File: config.mk
export PLATFORM = ihp-sg13g2
export DESIGN_NAME = block_palette_unit_flat
export DESIGN_NICKNAME = d
export VERILOG_FILES = /design/src/rtl/block_palette_unit_pkg.sv /design/src/rtl/block_palette_unit_if.sv /design/src/rtl/block_palette_unit_blink_timer.sv /design/src/rtl/block_palette_unit.sv /design/src/flat_wrapper.sv
export SDC_FILE = /design/constraint.sdc
export NUM_CORES = 1
export LEC_CHECK = 0
export BUFFER_PORTS_ARGS = -buffer_cell sg13g2_buf_4
export CAP_MARGIN = 20
export CORE_ASPECT_RATIO = 1.4
export CORE_MARGIN = 24
export CORE_UTILIZATION = 64
export CTS_CLUSTER_SIZE = 8
export DETAILED_ROUTE_END_ITERATION = 8
export PLACE_DENSITY = 0.87
export REMOVE_ABC_BUFFERS = 1
export SKIP_LAST_GASP = 1
export SLEW_MARGIN = 20
export SYNTH_ARGS = -nofsm -noshare
export SYNTH_HDL_FRONTEND = slang
export SYNTH_SLANG_ARGS = --single-unit
File: constraint.sdc
create_clock -name CLK -period 5.8 [get_ports CLK]
set_input_delay 0 -clock CLK [delete_from_list [all_inputs] [get_ports CLK]]
set_output_delay 0 -clock CLK [all_outputs]
set_load 0.005 [all_outputs]
File: src/rtl/block_palette_unit_pkg.sv
// -----------------------------------------------------------------------------
// block_palette_unit_pkg
// Shared definitions for the block palette unit:
//   - block colour codes (PINK..ROSE) and their encoding width
//   - the default RGB value of every colour code (12-bit, 4 bits per channel)
//   - the default-palette table loaded into the palette on reset
// -----------------------------------------------------------------------------
package block_palette_unit_pkg;

    localparam int COLOR_ENCODE_LENGTH = 3;
    localparam int RGB_LENGTH          = 12;

    typedef enum logic [COLOR_ENCODE_LENGTH-1:0] {
        PINK   = 3'd0,
        YELLOW = 3'd1,
        ORANGE = 3'd2,
        CYAN   = 3'd3,
        RED    = 3'd4,
        BLUE   = 3'd5,
        VIOLET = 3'd6,
        ROSE   = 3'd7
    } color_code_e;

    localparam logic [RGB_LENGTH-1:0] PINK_RGB   = 12'hF9C;
    localparam logic [RGB_LENGTH-1:0] YELLOW_RGB = 12'hFF0;
    localparam logic [RGB_LENGTH-1:0] ORANGE_RGB = 12'hF80;
    localparam logic [RGB_LENGTH-1:0] CYAN_RGB   = 12'h0FF;
    localparam logic [RGB_LENGTH-1:0] RED_RGB    = 12'hF00;
    localparam logic [RGB_LENGTH-1:0] BLUE_RGB   = 12'h00F;
    localparam logic [RGB_LENGTH-1:0] VIOLET_RGB = 12'h80F;
    localparam logic [RGB_LENGTH-1:0] ROSE_RGB   = 12'hF08;

    // Reset image of the palette, in colour-code order.
    localparam logic [RGB_LENGTH-1:0] DEFAULT_PALETTE [0:7] = '{
        PINK_RGB, YELLOW_RGB, ORANGE_RGB, CYAN_RGB,
        RED_RGB,  BLUE_RGB,   VIOLET_RGB, ROSE_RGB
    };

    // Default value of palette entry idx; entries past the named colours are ROSE.
    function automatic logic [RGB_LENGTH-1:0] default_rgb(input int unsigned idx);
        logic [2:0] code;
        code = idx[2:0];
        if (idx < 32'd8)
            return DEFAULT_PALETTE[code];
        else
            return ROSE_RGB;
    endfunction

endpackage

File: src/rtl/block_palette_unit_if.sv
// -----------------------------------------------------------------------------
// block_palette_unit_if
// Palette write port, lookup request and RGB result of the block palette unit.
//   WR_EN/WR_ADDR/WR_DATA   palette write strobe, entry, value
//   IN_VALID/COLOR          lookup request and colour index
//   BLINK/DIM               per-pixel effect selects
//   OUT_VALID/RGB           lookup result
//   BLINK_PHASE             current blink phase (1 = blanked half)
// master: pixel-fetch side (drives requests); slave: the palette unit.
// -----------------------------------------------------------------------------
interface block_palette_unit_if #(
    parameter int COLOR_W = 3,
    parameter int RGB_W   = 12
);
    logic               WR_EN;
    logic [COLOR_W-1:0] WR_ADDR;
    logic [RGB_W-1:0]   WR_DATA;
    logic               IN_VALID;
    logic [COLOR_W-1:0] COLOR;
    logic               BLINK;
    logic               DIM;
    logic               OUT_VALID;
    logic [RGB_W-1:0]   RGB;
    logic               BLINK_PHASE;

    modport master (
        output WR_EN, WR_ADDR, WR_DATA, IN_VALID, COLOR, BLINK, DIM,
        input  OUT_VALID, RGB, BLINK_PHASE
    );

    modport slave (
        input  WR_EN, WR_ADDR, WR_DATA, IN_VALID, COLOR, BLINK, DIM,
        output OUT_VALID, RGB, BLINK_PHASE
    );
endinterface

File: src/rtl/block_palette_unit_blink_timer.sv
// -----------------------------------------------------------------------------
// block_blink_timer
// Free-running counter 0..BLINK_DIV-1; the blink phase toggles on the same
// edge at which the counter wraps to 0.
//   CLK          pixel clock
//   RST          asynchronous, active-high reset (counter=0, phase=0)
//   BLINK_PHASE  current blink phase (1 = blanked half)
// -----------------------------------------------------------------------------
module block_blink_timer #(
    parameter int BLINK_DIV = 25000000
) (
    input  logic CLK,
    input  logic RST,
    output logic BLINK_PHASE
);

    localparam int CNT_W = (BLINK_DIV > 1) ? $clog2(BLINK_DIV) : 1;
    localparam logic [CNT_W-1:0] CNT_LAST = CNT_W'(BLINK_DIV - 1);

    logic [CNT_W-1:0] cnt;

    always_ff @(posedge CLK or posedge RST) begin
        if (RST) begin
            cnt         <= '0;
            BLINK_PHASE <= 1'b0;
        end else if (cnt == CNT_LAST) begin
            cnt         <= '0;
            BLINK_PHASE <= ~BLINK_PHASE;
        end else begin
            cnt         <= cnt + 1'b1;
        end
    end

endmodule

File: src/rtl/block_palette_unit.sv
// -----------------------------------------------------------------------------
// block_palette_unit
// Writable RGB palette indexed by block colour code, with a 2-stage lookup
// pipeline applying per-pixel blink and dim effects.
//   CLK   pixel clock
//   RST   asynchronous, active-high reset: clears the pipeline and blink
//         timer and reloads the default palette
//   bus   slave side of block_palette_unit_if (write port, lookup request,
//         RGB result, blink phase)
// Indices >= PAL_DEPTH (lookup or write) alias to entry PAL_DEPTH-1.
// -----------------------------------------------------------------------------
module block_palette_unit
    import block_palette_unit_pkg::*;
#(
    parameter int COLOR_W   = 3,
    parameter int RGB_W     = 12,
    parameter int PAL_DEPTH = 8,
    parameter int BLINK_DIV = 25000000
) (
    input  logic              CLK,
    input  logic              RST,
    block_palette_unit_if.slave bus
);

    localparam int IDX_W = (PAL_DEPTH > 1) ? $clog2(PAL_DEPTH) : 1;
    localparam int CH_W  = RGB_W / 3;

    logic [RGB_W-1:0] pal [PAL_DEPTH];

    logic [IDX_W-1:0] wr_idx;
    logic [IDX_W-1:0] rd_idx;
    logic [RGB_W-1:0] rd_entry;
    logic             blink_phase;

    logic             vld_p1;
    logic             blink_p1;
    logic             dim_p1;
    logic [RGB_W-1:0] entry_p1;

    logic             vld_p2;
    logic [RGB_W-1:0] rgb_p2;

    function automatic logic [IDX_W-1:0] map_idx(input logic [COLOR_W-1:0] idx);
        if (32'(idx) >= 32'(PAL_DEPTH))
            return IDX_W'(PAL_DEPTH - 1);
        else
            return IDX_W'(idx);
    endfunction

    // Halve every channel on its own: shift the whole word, then clear each
    // channel MSB so no bit leaks in from the neighbouring channel.
    function automatic logic [RGB_W-1:0] dim_half(input logic [RGB_W-1:0] e);
        logic [RGB_W-1:0] keep;
        keep = '1;
        for (int c = 0; c < 3; c++)
            keep[c*CH_W + CH_W - 1] = 1'b0;
        return (e >> 1) & keep;
    endfunction

    function automatic logic [RGB_W-1:0] apply_effect(
        input logic [RGB_W-1:0] e,
        input logic             blink,
        input logic             dim,
        input logic             phase
    );
        if (blink && phase)
            return '0;
        else if (dim)
            return dim_half(e);
        else
            return e;
    endfunction

    assign wr_idx = map_idx(bus.WR_ADDR);
    assign rd_idx = map_idx(bus.COLOR);

    // Same-cycle write to the entry being read forwards the new value.
    assign rd_entry = (bus.WR_EN && (wr_idx == rd_idx)) ? bus.WR_DATA : pal[rd_idx];

    always_ff @(posedge CLK or posedge RST) begin
        if (RST) begin
            for (int i = 0; i < PAL_DEPTH; i++)
                pal[i] <= RGB_W'(default_rgb(i));
        end else if (bus.WR_EN) begin
            pal[wr_idx] <= bus.WR_DATA;
        end
    end

    block_blink_timer #(
        .BLINK_DIV (BLINK_DIV)
    ) u_blink_timer (
        .CLK         (CLK),
        .RST         (RST),
        .BLINK_PHASE (blink_phase)
    );

    always_ff @(posedge CLK or posedge RST) begin
        if (RST) begin
            vld_p1   <= 1'b0;
            blink_p1 <= 1'b0;
            dim_p1   <= 1'b0;
            entry_p1 <= '0;
            vld_p2   <= 1'b0;
            rgb_p2   <= '0;
        end else begin
            // Stage 1: request flags and palette read
            vld_p1   <= bus.IN_VALID;
            blink_p1 <= bus.BLINK;
            dim_p1   <= bus.DIM;
            entry_p1 <= rd_entry;
            // Stage 2: effects with the phase registered before this edge
            vld_p2   <= vld_p1;
            if (vld_p1)
                rgb_p2 <= apply_effect(entry_p1, blink_p1, dim_p1, blink_phase);
        end
    end

    assign bus.OUT_VALID   = vld_p2;
    assign bus.RGB         = rgb_p2;
    assign bus.BLINK_PHASE = blink_phase;

endmodule
File: src/flat_wrapper.sv
// flat-port wrapper written by rule: the top's interface ports become plain ports
module block_palette_unit_flat import block_palette_unit_pkg::*;
#(
    parameter int COLOR_W   = 3,
    parameter int RGB_W     = 12,
    parameter int PAL_DEPTH = 8,
    parameter int BLINK_DIV = 25000000
)
  (CLK, RST, bus_WR_EN, bus_WR_ADDR, bus_WR_DATA, bus_IN_VALID, bus_COLOR, bus_BLINK, bus_DIM, bus_OUT_VALID, bus_RGB, bus_BLINK_PHASE);
  block_palette_unit_if #(.COLOR_W(COLOR_W), .RGB_W(RGB_W)) bus_i ();
  input  logic CLK;
  input  logic RST;
  input wire logic [$bits(bus_i.WR_EN)-1:0] bus_WR_EN;
  input wire logic [$bits(bus_i.WR_ADDR)-1:0] bus_WR_ADDR;
  input wire logic [$bits(bus_i.WR_DATA)-1:0] bus_WR_DATA;
  input wire logic [$bits(bus_i.IN_VALID)-1:0] bus_IN_VALID;
  input wire logic [$bits(bus_i.COLOR)-1:0] bus_COLOR;
  input wire logic [$bits(bus_i.BLINK)-1:0] bus_BLINK;
  input wire logic [$bits(bus_i.DIM)-1:0] bus_DIM;
  output wire logic [$bits(bus_i.OUT_VALID)-1:0] bus_OUT_VALID;
  output wire logic [$bits(bus_i.RGB)-1:0] bus_RGB;
  output wire logic [$bits(bus_i.BLINK_PHASE)-1:0] bus_BLINK_PHASE;
  assign bus_i.WR_EN = bus_WR_EN;
  assign bus_i.WR_ADDR = bus_WR_ADDR;
  assign bus_i.WR_DATA = bus_WR_DATA;
  assign bus_i.IN_VALID = bus_IN_VALID;
  assign bus_i.COLOR = bus_COLOR;
  assign bus_i.BLINK = bus_BLINK;
  assign bus_i.DIM = bus_DIM;
  assign bus_OUT_VALID = bus_i.OUT_VALID;
  assign bus_RGB = bus_i.RGB;
  assign bus_BLINK_PHASE = bus_i.BLINK_PHASE;
  block_palette_unit #(.COLOR_W(COLOR_W), .RGB_W(RGB_W), .PAL_DEPTH(PAL_DEPTH), .BLINK_DIV(BLINK_DIV)) u_core (.CLK(CLK), .RST(RST), .bus(bus_i));
endmodule
==> metrics.md, run 1 <==
| Metric | Value |
|---|---|
| Hold-critical path depth | `4` |
| Area share of the largest cell type after synthesis | `59.7%` |
| Number of core rows | `42` |
| Number of vias per cell after detailed routing | `7.13` |
| Internal power consumption | `2.58 mW` |
| Slew of the pin with the lowest slew margin | `537 ps` |
| Metal3 routed wirelength | `9120 µm` |
| Setup crit end kind | `flop` |
| Yosys reg bits | `150` |
| Critical Path Source Type | `flop` |
| Clock network fraction of design power | `37.8%` |
| Std-Cell Core Area | `18,600 µm²` |
| Ports | `38` |
| YS warnings | `1` |
| Worst clock skew on the final layout | `6.37 ps` |
| Post-layout instance count excluding filler cells | `714` |
| Die Y | `212 µm` |
| Area growth from synthesis to layout | `20.9%` |
| Net count of the finished layout | `730` |
| Proportion of total power due to net switching | `17.7%` |
| Required time of the critical path | `6040 ps` |
| LEAKAGE | `384 nW` |
| Total Routed Length | `24,400 µm` |
| Design Power | `3.14 mW` |
| Floorplan die width | `165 µm` |
| Synthesized cell area | `12,300 µm²` |
| Area enclosed by the die boundary | `35,100 µm²` |
| Critical Path, Cell by Cell | `nand4_1 > nor3_2 > nand3_1 > or3_1 > a21oi_2` |
| Post-route design area | `14,900 µm²` |
| Number of levels in the clock H-tree | `5` |
| Sequential area share after synthesis | `59.7%` |
| Slew Limit Fails | `0` |
| Leading cell type by number of instances after synthesis | `sg13g2_dfrbpq_1` |
| Max-slew headroom | `78.6%` |
| CP max-delay cell | `sg13g2_nand4_1` |
| Commonest cells in the synthesized netlist | `sg13g2_dfrbpq_1, sg13g2_nand2_1, sg13g2_mux2_1, sg13g2_o21ai_1, sg13g2_inv_1` |
| Number of iterations in the first detailed-routing pass | `5` |
| Total Metal4 wirelength after detailed routing | `1600 µm` |
| Path category of the worst min-delay check | `primary input to flop` |
| Period minus WS final | `1600 ps` |
| Clock tree from TritonCTS | `done` |
| Starting Density | `66.2%` |
| Worst Hold Path EP | `u_core.entry_p1[3]` |
| Detailed router's first-iteration violation count | `378` |
| Count of nets left with antenna violations after detail routing | `0` |
| Fraction of layout cells with a size suffix above 1 | `12.3%` |
| Critical hold path startpoint | `bus_COLOR[2]` |
| Arr. time, crit path | `1840 ps` |
| Power spent charging and discharging nets | `0.555 mW` |
| Number of max-fanout violations in the final report | `1` |
| Status | `complete, but fails checks` |
| Number of global-route vias before repair | `5,118` |
| Worst path max stage delay | `360 ps` |
| Gr usage total | `9.67%` |
| Max frequency | `623 MHz` |
| Final setup violation count | `0` |
| Number of unique standard cell types used by synthesis | `27` |
| Post-detailed-placement cell area | `13,000 µm²` |
| Number of placed cells counting well taps | `632` |
| Insertion delay to the later sink of the worst-skew pair | `370 ps` |
| Power density over cell area | `211 nW/µm²` |
| Sum of negative setup slack | `0 ps` |
| Initial antenna violation count | `0` |
| Detailed-route wire length per cell | `34.2 µm` |
| Input/output buffers | `37` |
| Fraction of the cycle the final worst path needs | `27.7%` |
| Fillers | `559` |
| Post-CTS Setup Inserts | `0` |
| Class of the most critical setup path | `flop to flop` |
| Total clock buffers created by CTS | `49` |
| Core utilization of the finished layout | `80.1%` |
| Crit Reg-Reg Endpoint | `u_core.u_blink_timer.cnt[22]` |
| Remaining design rule violation count | `0` |
| Largest buffer count on any clock path | `3` |
| Worst-path fanout max | `8` |
| Top flip-flop cell by instance count after synthesis | `sg13g2_dfrbpq_1` |
| Wire length of the first global-routing pass | `38,100 µm` |
| Fraction of power consumed by sequential logic | `53.5%` |
| Cell type with the highest aggregate area in the netlist | `sg13g2_dfrbpq_1` |
| Buffer cell driving the clock tree root | `sg13g2_buf_8` |
| Pin count of the biggest net entering global routing | `17` |
| Tap cells | `0` |
| Max Cap Viol | `0` |
| Post-cts gate resize count | `0` |
| Overflow after GRT | `0` |
| Avg Cell Area, Syn | `21.3 µm²` |
| Part of the power in combinational logic | `8.8%` |
| Violations in the final reports | `fanout limit` |
| Placed wire-length estimate | `14,800 µm` |
| Metal2 Routed Length | `13,700 µm` |
| RR Startpoint | `u_core.u_blink_timer.cnt[0]` |
| Peak supply drop | `7670 µV` |
| R2R depth | `5` |
| Routed via count | `5,089` |
| Number of sinks handled by clock tree synthesis | `150` |
| Count of inserted antenna diode cells | `0` |
| Internal reg-to-reg setup slack | `4200 ps` |
| Number of buffers inserted by hold repair at cts | `23` |
| RSZ-0062 raised after global routing | `false` |
| Syn Inst Count | `578` |
| Clock edge transition at the registers on the reported setup and hold paths | `30 ps` |
| Top post-synthesis cells by area | `sg13g2_dfrbpq_1, sg13g2_mux2_1, sg13g2_mux4_1, sg13g2_o21ai_1, sg13g2_nand2_1` |
| Hold Violations, Final | `0` |
| Routability cong. | `0.490` |
state kept, by name, summed over array words and instances, names as in the netlist:
| register | count |
|---|---|
| u_core.vld_p1 | 1 |
| u_core.pal | 96 |
| u_core.u_blink_timer.BLINK_PHASE | 1 |
| u_core.blink_p1 | 1 |
| u_core.entry_p1 | 12 |
| u_core.dim_p1 | 1 |
| u_core.u_blink_timer.cnt | 25 |
| u_core.bus.RGB | 12 |
| u_core.bus.OUT_VALID | 1 |
per-layer routing:
| layer | track usage [%] | part of all wire (%) | up-vias |
|---|---|---|---|
| Metal1 | - | - | 2375 |
| Metal2 | 27.5 | 56 | 2475 |
| Metal3 | 12.5 | 37 | 235 |
| Metal4 | 0.228 | 6.6 | 4 |
| Metal5 | 0 | 0.11 | - |
cells in the final DEF (no fill, tap or decap), drive strengths merged, types with 12 or more instances in the layout:
cell and instances:
mux4 24, nand2 68, xnor2 12, nor2 23
nor2b 13, mux2 63, inv 56, xor2 14
o21ai 61, dlygate4sd3 23, a21oi 17, buf 153
dfrbpq 150
logic make-up after synthesis:
kind of cell / after synthesis / share of synthesized area, %
buf+inv: 96 / 5.14
xor+xnor: 26 / 3.06
mux: 87 / 16.7
simple gates: 137 / 9.27
flops: 150 / 59.7
compound gates: 82 / 6.16
stage by stage:
stage | setup WS, ps | hold slack [ps]
final | 4200 | 35.3
after global routing | 4050 | 26.9
after CTS | 4220 | 9.63
after detailed placement | 4290 | 92.8
after global placement | 4420 | 92.5
after floorplan | 3040 | 32.2
area by class of cell:
cell class | count | area [µm²] | share of cell area (%)
clock buffer | 49 | 1500 | 10.1
timing repair buffer | 127 | 1400 | 9.39
clock inverter | 10 | 54.4 | 0.366
inverter | 46 | 250 | 1.68
multi-input combinational | 332 | 4330 | 29.1
sequential | 150 | 7350 | 49.3
worst max-delay path by stage:
stage / startpoint / endpoint / slack (ps)
CTS: u_core.u_blink_timer.cnt[0] / u_core.u_blink_timer.cnt[22] / 4220
detailed placement: u_core.u_blink_timer.cnt[1] / u_core.u_blink_timer.BLINK_PHASE / 4290
global route: u_core.u_blink_timer.cnt[0] / u_core.u_blink_timer.cnt[22] / 4050
global placement: u_core.u_blink_timer.cnt[0] / u_core.u_blink_timer.BLINK_PHASE / 4420
floorplan: RST / u_core.blink_p1 / 3040
finish: u_core.u_blink_timer.cnt[0] / u_core.u_blink_timer.cnt[22] / 4200
worst max-delay path: cells and delay by family (launching register included):
kind               cells  cell delay (ps)
and+or+nand+nor        4             1170
DFF                    1              230
AOI/OAI and AO/OA      1               70
power by group through the flow:
stage	registers, mW	logic [mW]	clock network (mW)
2_1_floorplan	1.67	0.162	0
3_3_place_gp	1.67	0.233	0
3_5_place_dp	1.68	0.245	0
4_1_cts	1.68	0.272	1.18
5_1_grt	1.69	0.296	1.23
6_report	1.68	0.275	1.19
Note: power is estimated with default switching activity, not from simulation.
==> run 2, diff against run 1 <==
--- a/config.mk
+++ b/config.mk
@@ -9,10 +9,10 @@
 export CAP_MARGIN = 20
 export CORE_ASPECT_RATIO = 1.4
 export CORE_MARGIN = 24
-export CORE_UTILIZATION = 64
+export CORE_UTILIZATION = 60
 export CTS_CLUSTER_SIZE = 8
 export DETAILED_ROUTE_END_ITERATION = 8
-export PLACE_DENSITY = 0.87
+export PLACE_DENSITY = 0.82
 export REMOVE_ABC_BUFFERS = 1
 export SKIP_LAST_GASP = 1
 export SLEW_MARGIN = 20
==> constraint.sdc (replaced) <==
create_clock -name CLK -period 1.67 [get_ports CLK]
set_input_delay 0 -clock CLK [delete_from_list [all_inputs] [get_ports CLK]]
set_output_delay 0 -clock CLK [all_outputs]
set_load 0.005 [all_outputs]
==> metrics.md, run 2 (synthesis results as in run 1) <==
| Metric | Value |
|---|---|
| Area growth from synthesis to layout | `21.8% (was 20.9%)` |
| Routability cong. | `0.514 (was 0.490)` |
| Placed wire-length estimate | `14,700 µm (was 14,800 µm)` |
| Total Routed Length | `21,300 µm (was 24,400 µm)` |
| Path category of the worst min-delay check | `primary input to flop (unchanged)` |
| Number of vias per cell after detailed routing | `6.62 (was 7.13)` |
| Total clock buffers created by CTS | `49 (unchanged)` |
| Buffer cell driving the clock tree root | `sg13g2_buf_8 (unchanged)` |
| Net count of the finished layout | `739 (was 730)` |
| Arr. time, crit path | `1820 ps (was 1840 ps)` |
| Peak supply drop | `9410 µV (was 7670 µV)` |
| Status | `complete, but fails checks (unchanged)` |
| Std-Cell Core Area | `20,100 µm² (was 18,600 µm²)` |
| Worst-path fanout max | `8 (unchanged)` |
| Most flop-heavy register | `u_core.pal (unchanged)` |
| Combined buffer and inverter count along the critical path | `4 (was 0)` |
| Tap cells | `0 (unchanged)` |
| PnR worst setup slack | `90.8 ps (was 4200 ps)` |
| Post-detailed-placement cell area | `13,100 µm² (was 13,000 µm²)` |
| Post-CTS Setup Inserts | `0 (unchanged)` |
| Period minus WS final | `1580 ps` |
| Overflow after GRT | `0 (unchanged)` |
| Clock tree from TritonCTS | `done (unchanged)` |
| Worst path max stage delay | `430 ps (was 360 ps)` |
| Largest registers | `u_core.pal x96, u_core.u_blink_timer.cnt x25 (unchanged)` |
| Area occupied by multi-input gates | `4330 µm² (unchanged)` |
| Slew Limit Fails | `0 (unchanged)` |
| Total area of sequential cells | `7350 µm² (unchanged)` |
| Detailed router's first-iteration violation count | `300 (was 378)` |
| Class of the most critical setup path | `primary input to flop (was flop to flop)` |
| Fraction of layout cells with a size suffix above 1 | `13.7% (was 12.3%)` |
| Remaining design rule violation count | `0 (unchanged)` |
| Number of iterations in the first detailed-routing pass | `4 (was 5)` |
| Initial antenna violation count | `0 (unchanged)` |
| Number of core rows | `44 (was 42)` |
| Max Cap Viol | `0 (unchanged)` |
| Detailed-route wire length per cell | `29.5 µm (was 34.2 µm)` |
| Count of inserted antenna diode cells | `0 (unchanged)` |
| Violations in the final reports | `fanout limit (unchanged)` |
| Input/output buffers | `37 (unchanged)` |
| Die Y | `218 µm (was 212 µm)` |
| Setup crit end kind | `flop (unchanged)` |
| CP max-delay cell | `sg13g2_nand4_1 (unchanged)` |
| Clock edge transition at the registers on the reported setup and hold paths | `20 ps (was 30 ps)` |
| RSZ-0062 raised after global routing | `false (unchanged)` |
| Wire length of the first global-routing pass | `34,500 µm (was 38,100 µm)` |
| Number of sinks handled by clock tree synthesis | `150 (unchanged)` |
| Required time of the critical path | `1910 ps (was 6040 ps)` |
| Floorplan die width | `169 µm (was 165 µm)` |
| Fraction of the cycle the final worst path needs | `94.6%` |
| Max-slew headroom | `80.0% (was 78.6%)` |
| Worst clock skew on the final layout | `11.2 ps (was 6.37 ps)` |
| Pre-CTS setup slack | `330 ps (was 4290 ps)` |
| Pin count of the biggest net entering global routing | `17 (unchanged)` |
| Fillers | `734 (was 559)` |
| Routed via count | `4,787 (was 5,089)` |
| Family with the most delay on the worst path | `buffers and inverters (was simple AND/OR/NAND/NOR gates)` |
| Hold Violations, Final | `0 (unchanged)` |
| Most frequent cells in the layout | `sg13g2_dfrbpq_1, sg13g2_nand2_1, sg13g2_buf_1 (unchanged)` |
| Starting Density | `61.2% (was 66.2%)` |
| Post-route design area | `15,000 µm² (was 14,900 µm²)` |
| Cell seen most often among critical-path stages | `sg13g2_dlygate4sd3_1` |
| Power density over cell area | `722 nW/µm² (was 211 nW/µm²)` |
| Gr usage total | `8.16% (was 9.67%)` |
| Insertion delay to the later sink of the worst-skew pair | `370 ps (about the same)` |
| Largest buffer count on any clock path | `3 (unchanged)` |
| LEAKAGE | `466 nW (was 384 nW)` |
| Slew of the pin with the lowest slew margin | `502 ps (was 537 ps)` |
| Number of global-route vias before repair | `4,958 (was 5,118)` |
| Max frequency | `633 MHz` |
| Number of max-fanout violations in the final report | `1 (unchanged)` |
| Number of levels in the clock H-tree | `5 (unchanged)` |
| Final setup violation count | `0 (unchanged)` |
| Ports | `38 (unchanged)` |
| Area enclosed by the die boundary | `36,800 µm² (was 35,100 µm²)` |
| Count of nets left with antenna violations after detail routing | `0 (unchanged)` |
| Critical Path Source Type | `primary input (was flop)` |
| Critical Path, Cell by Cell | `dlygate4sd3_1 > buf_4 > xnor2_1 > nand4_1 > buf_2 > mux2_1 > dlygate4sd3_1 (was nand4_1 > nor3_2 > nand3_1 > or3_1 > a21oi_2)` |
| Most common library cell in the layout ignoring fill and taps | `sg13g2_dfrbpq_1 (unchanged)` |
| Flip-flop count of the largest register, all copies and words added | `96 (unchanged)` |
run 2: cell types whose count changed in the layout (fill, tap and decap cells not counted), sizes merged:
| cell | before | now |
|---|---|---|
| buf | 153 | 161 |
| dlygate4sd3 | 23 | 24 |
run 2: where the power goes:
part	switching [mW]	internal, mW	total [mW]
clock	1.25	2.85	4.10
sequential	0.209	5.59	5.80
combinational	0.380	0.545	0.925
total	1.84	8.99	10.8
run 2: layer usage:
metal / wire length [µm] / track usage [%] / share of wire, %
Metal5: 4 / 0 / 0.019
Metal4: 1050 / 0.373 / 4.9
Metal3: 7770 / 10.7 / 36
Metal2: 12500 / 23.0 / 59
run 2: path summary, 6_finish.rpt:
kind,slack [ps],start,to,cells after the start
setup reg to reg,300,u_core.u_blink_timer.cnt[1],u_core.u_blink_timer.cnt[16],6
hold reg to reg,210,u_core.vld_p1,u_core.bus.OUT_VALID,0
setup / recovery,90,bus_COLOR[1],u_core.entry_p1[1],7
max in group asynchronous,1070,RST,u_core.pal[11],5
hold / removal,50,bus_COLOR[0],u_core.entry_p1[7],5
min in group asynchronous,100,RST,u_core.pal[2],3
run 2: through the flow:
| step | power, mW | hold WS [ps] | utilization (%) | cells | setup TNS, ps |
|---|---|---|---|---|---|
| 2_1_floorplan | 6.36 | 32.2 | - | 528 | -164100 |
| 3_3_place_gp | 6.63 | 92.8 | 64.9 | 640 | 0 |
| 3_5_place_dp | 6.68 | 93.1 | 64.9 | 640 | 0 |
| 4_1_cts | 10.8 | 27.0 | 74.6 | 723 | 0 |
| 5_1_grt | 11.1 | 64.9 | 74.6 | 723 | 0 |
| 6_report | 10.8 | 47.3 | 74.6 | 723 | 0 |
run 2: timing repair:
item	4_1_cts	5_1_grt
resized for setup	0	0
endpoints found under the hold margin	78	0
hold buffers	24	0
run 2: layout make-up:
class                      count  share of cell area, %
timing repair buffer         136                   10.1
multi-input combinational    332                   28.9
sequential                   150                   49.0
inverter                      46                   1.67
clock buffer                  49                   10.0
clock inverter                10                  0.363
run 2: worst register-to-register path, stage delays in order, from the launching register on:
cell,delay [ps]
sg13g2_dfrbpq_1,210
sg13g2_nand4_1,200
sg13g2_buf_1,150
sg13g2_nor4_1,350
sg13g2_nand2_1,140
sg13g2_xor2_1,130
sg13g2_nor2_1,60
==> run 3, diff against run 2 <==
--- a/config.mk
+++ b/config.mk
@@ -9,10 +9,10 @@
 export CAP_MARGIN = 20
 export CORE_ASPECT_RATIO = 1.4
 export CORE_MARGIN = 24
-export CORE_UTILIZATION = 60
+export CORE_UTILIZATION = 50
 export CTS_CLUSTER_SIZE = 8
 export DETAILED_ROUTE_END_ITERATION = 8
-export PLACE_DENSITY = 0.82
+export PLACE_DENSITY = 0.7
 export REMOVE_ABC_BUFFERS = 1
 export SKIP_LAST_GASP = 1
 export SLEW_MARGIN = 20
==> metrics.md, run 3 (synthesis results as in run 1) <==
| Metric | Value |
|---|---|
| Status | `complete, but fails checks (unchanged)` |
| Violations in the final reports | `fanout limit (unchanged)` |
| Flip-flop count of the largest register, all copies and words added | `96 (unchanged)` |
| Gr usage total | `6.84% (was 8.16%)` |
| Overflow after GRT | `0 (unchanged)` |
| Initial antenna violation count | `0 (unchanged)` |
| Pin count of the biggest net entering global routing | `17 (unchanged)` |
| Number of sinks handled by clock tree synthesis | `150 (unchanged)` |
| Class of the most critical setup path | `primary input to flop (unchanged)` |
| Number of iterations in the first detailed-routing pass | `4 (unchanged)` |
| Hold Violations, Final | `0 (unchanged)` |
| Worst-path fanout max | `7 (was 8)` |
| RSZ-0062 raised after global routing | `false (unchanged)` |
| Largest registers | `u_core.pal x96, u_core.u_blink_timer.cnt x25 (unchanged)` |
| Worst Hold Path EP | `u_core.entry_p1[8] (was u_core.entry_p1[7])` |
| Crit Reg-Reg Endpoint | `u_core.u_blink_timer.cnt[22] (was u_core.u_blink_timer.cnt[16])` |
| Net count of the finished layout | `745 (was 739)` |
| Metal3 routed wirelength | `8450 µm (was 7770 µm)` |
| Arr. time, crit path | `1810 ps (was 1820 ps)` |
| Most frequent cells in the layout | `sg13g2_dfrbpq_1, sg13g2_buf_1, sg13g2_nand2_1 (was sg13g2_dfrbpq_1, sg13g2_nand2_1, sg13g2_buf_1)` |
| Total Metal4 wirelength after detailed routing | `613 µm (was 1050 µm)` |
| Metal2 Routed Length | `11,800 µm (was 12,500 µm)` |
| Insertion delay to the later sink of the worst-skew pair | `370 ps (about the same)` |
| Placed wire-length estimate | `15,100 µm (was 14,700 µm)` |
| Count of nets left with antenna violations after detail routing | `0 (unchanged)` |
| Slew Limit Fails | `0 (unchanged)` |
| Post-cts gate resize count | `0 (unchanged)` |
| Design Power | `10.8 mW (about the same)` |
| Final setup violation count | `0 (unchanged)` |
| Hold-critical path depth | `4 (was 5)` |
| Clock tree from TritonCTS | `done (unchanged)` |
| Input/output buffers | `37 (unchanged)` |
| Ports | `38 (unchanged)` |
| Sum of negative setup slack | `0 ps (unchanged)` |
| Number of max-fanout violations in the final report | `1 (unchanged)` |
| Setup crit end kind | `flop (unchanged)` |
| Area growth from synthesis to layout | `22.2% (was 21.8%)` |
| Remaining design rule violation count | `0 (unchanged)` |
| R2R depth | `5 (was 6)` |
| Most flop-heavy register | `u_core.pal (unchanged)` |
| Path category of the worst min-delay check | `primary input to flop (unchanged)` |
| RR Startpoint | `u_core.u_blink_timer.cnt[1] (unchanged)` |
| Detailed-route wire length per cell | `28.6 µm (was 29.5 µm)` |
| Number of global-route vias before repair | `4,904 (was 4,958)` |
| Family with the most delay on the worst path | `buffers and inverters (unchanged)` |
| Required time of the critical path | `1920 ps (was 1910 ps)` |
| Std-Cell Core Area | `24,000 µm² (was 20,100 µm²)` |
| Routed via count | `4,623 (was 4,787)` |
| Max Cap Viol | `0 (unchanged)` |
| Slew of the pin with the lowest slew margin | `381 ps (was 502 ps)` |
| Worst clock skew on the final layout | `7.21 ps (was 11.2 ps)` |
| Total Routed Length | `20,800 µm (was 21,300 µm)` |
| Period minus WS final | `1560 ps (was 1580 ps)` |
| Critical Path, Cell by Cell | `dlygate4sd3_1 > buf_4 > nor2_1 > nand3_1 > dlygate4sd3_1 > o21ai_1 > dlygate4sd3_1 (was dlygate4sd3_1 > buf_4 > xnor2_1 > nand4_1 > buf_2 > mux2_1 > dlygate4sd3_1)` |
| Fraction of the cycle the final worst path needs | `93.1% (was 94.6%)` |
| Count of inserted antenna diode cells | `0 (unchanged)` |
| Core utilization of the finished layout | `62.6% (was 74.6%)` |
| Peak supply drop | `10,900 µV (was 9410 µV)` |
| Internal reg-to-reg setup slack | `370 ps (was 300 ps)` |
| Total clock buffers created by CTS | `49 (unchanged)` |
| CP max-delay cell | `sg13g2_dlygate4sd3_1 (was sg13g2_nand4_1)` |
| Cell seen most often among critical-path stages | `sg13g2_dlygate4sd3_1 (unchanged)` |
| Tap cells | `0 (unchanged)` |
| Largest buffer count on any clock path | `3 (unchanged)` |
| Most common library cell in the layout ignoring fill and taps | `sg13g2_dfrbpq_1 (unchanged)` |
| Fillers | `1,121 (was 734)` |
| Number of core rows | `48 (was 44)` |
| Number of vias per cell after detailed routing | `6.34 (was 6.62)` |
| Critical Path Source Type | `primary input (unchanged)` |
| LEAKAGE | `691 nW (was 466 nW)` |
| Area enclosed by the die boundary | `42,200 µm² (was 36,800 µm²)` |
| Die Y | `234 µm (was 218 µm)` |
| Critical hold path startpoint | `bus_COLOR[2] (was bus_COLOR[0])` |
| Top layer reached by signal wires | `Metal4 (was Metal5)` |
| Wire length of the first global-routing pass | `33,200 µm (was 34,500 µm)` |
| Floorplan die width | `181 µm (was 169 µm)` |
| Starting Density | `51.2% (was 61.2%)` |
| Worst path max stage delay | `530 ps (was 430 ps)` |
| Max-slew headroom | `84.8% (was 80.0%)` |
| Detailed router's first-iteration violation count | `206 (was 300)` |
| Max frequency | `643 MHz (was 633 MHz)` |
| Fraction of layout cells with a size suffix above 1 | `12.9% (was 13.7%)` |
| Buffer cell driving the clock tree root | `sg13g2_buf_8 (unchanged)` |
| Worst hold margin | `67.8 ps (was 47.3 ps)` |
| Combined buffer and inverter count along the critical path | `4 (unchanged)` |
| Power density over cell area | `716 nW/µm² (was 722 nW/µm²)` |
| Clock edge transition at the registers on the reported setup and hold paths | `20 ps (about the same)` |
| Number of levels in the clock H-tree | `5 (unchanged)` |
| Routability cong. | `0.524 (was 0.514)` |
## run 3: cell count changes in the layout (fill, tap and decap cells not counted)
cell                  previous run  this run
sg13g2_buf_2                     8         4
sg13g2_buf_4                    40        39
sg13g2_buf_1                    64        73
sg13g2_dlygate4sd3_1            24        26
## run 3: worst register-to-register path, delay by kind of cell (launching register included)
| kind | cells | stage delay, ps |
|---|---|---|
| AOI/OAI and AO/OA | 1 | 70 |
| DFF | 1 | 220 |
| and+or+nand+nor | 4 | 890 |
## run 3: where the power goes
group / internal [mW] / total, mW / switching, mW
Clock: 2.85 / 4.07 / 1.21
Sequential: 5.59 / 5.79 / 0.202
Combinational: 0.536 / 0.905 / 0.369
## run 3: timing repair
item | in CTS | in global routing
setup buffers | 0 | 0
hold endpoints to repair | 95 | 0
hold buffers | 26 | 0
setup endpoints to repair | 0 | 0
## run 3: how the worst max path moves through the flow
stage	startpoint	end	slack, ps	cells after the start
after global routing	bus_WR_ADDR[2]	u_core.pal[76]	40	7
final	bus_WR_ADDR[1]	u_core.pal[76]	110	7
after detailed placement	u_core.u_blink_timer.cnt[1]	u_core.u_blink_timer.cnt[12]	390	5
after floorplan	RST	u_core.blink_p1	-1090	1
after global placement	u_core.u_blink_timer.cnt[0]	u_core.u_blink_timer.cnt[16]	440	5
after CTS	bus_WR_ADDR[1]	u_core.pal[76]	140	7
## run 3: metrics by stage
stage                     area [µm²]  setup WS, ps  std cells
after CTS                      15000           143        729
after global routing           15000          40.7        729
final                          15000           115        729
after floorplan                11900         -1090        528
after detailed placement       13100           390        644
after global placement         13100           437        644
## run 3: layout make-up
cell class / count / area [µm²] / area share [%]
Inverter: 46 / 250 / 1.66
Timing Repair Buffer: 142 / 1560 / 10.3
Multi-Input combinational cell: 332 / 4330 / 28.8
Clock inverter: 10 / 54.4 / 0.362
Clock buffer: 49 / 1500 / 10.0
Sequential cell: 150 / 7350 / 48.8
## run 3: metal layers
layer   GRT usage [%]  up-vias
Metal5              0        -
Metal4              0        0
Metal3           9.86       63
Metal2           18.5     2152
Metal1              -     2408
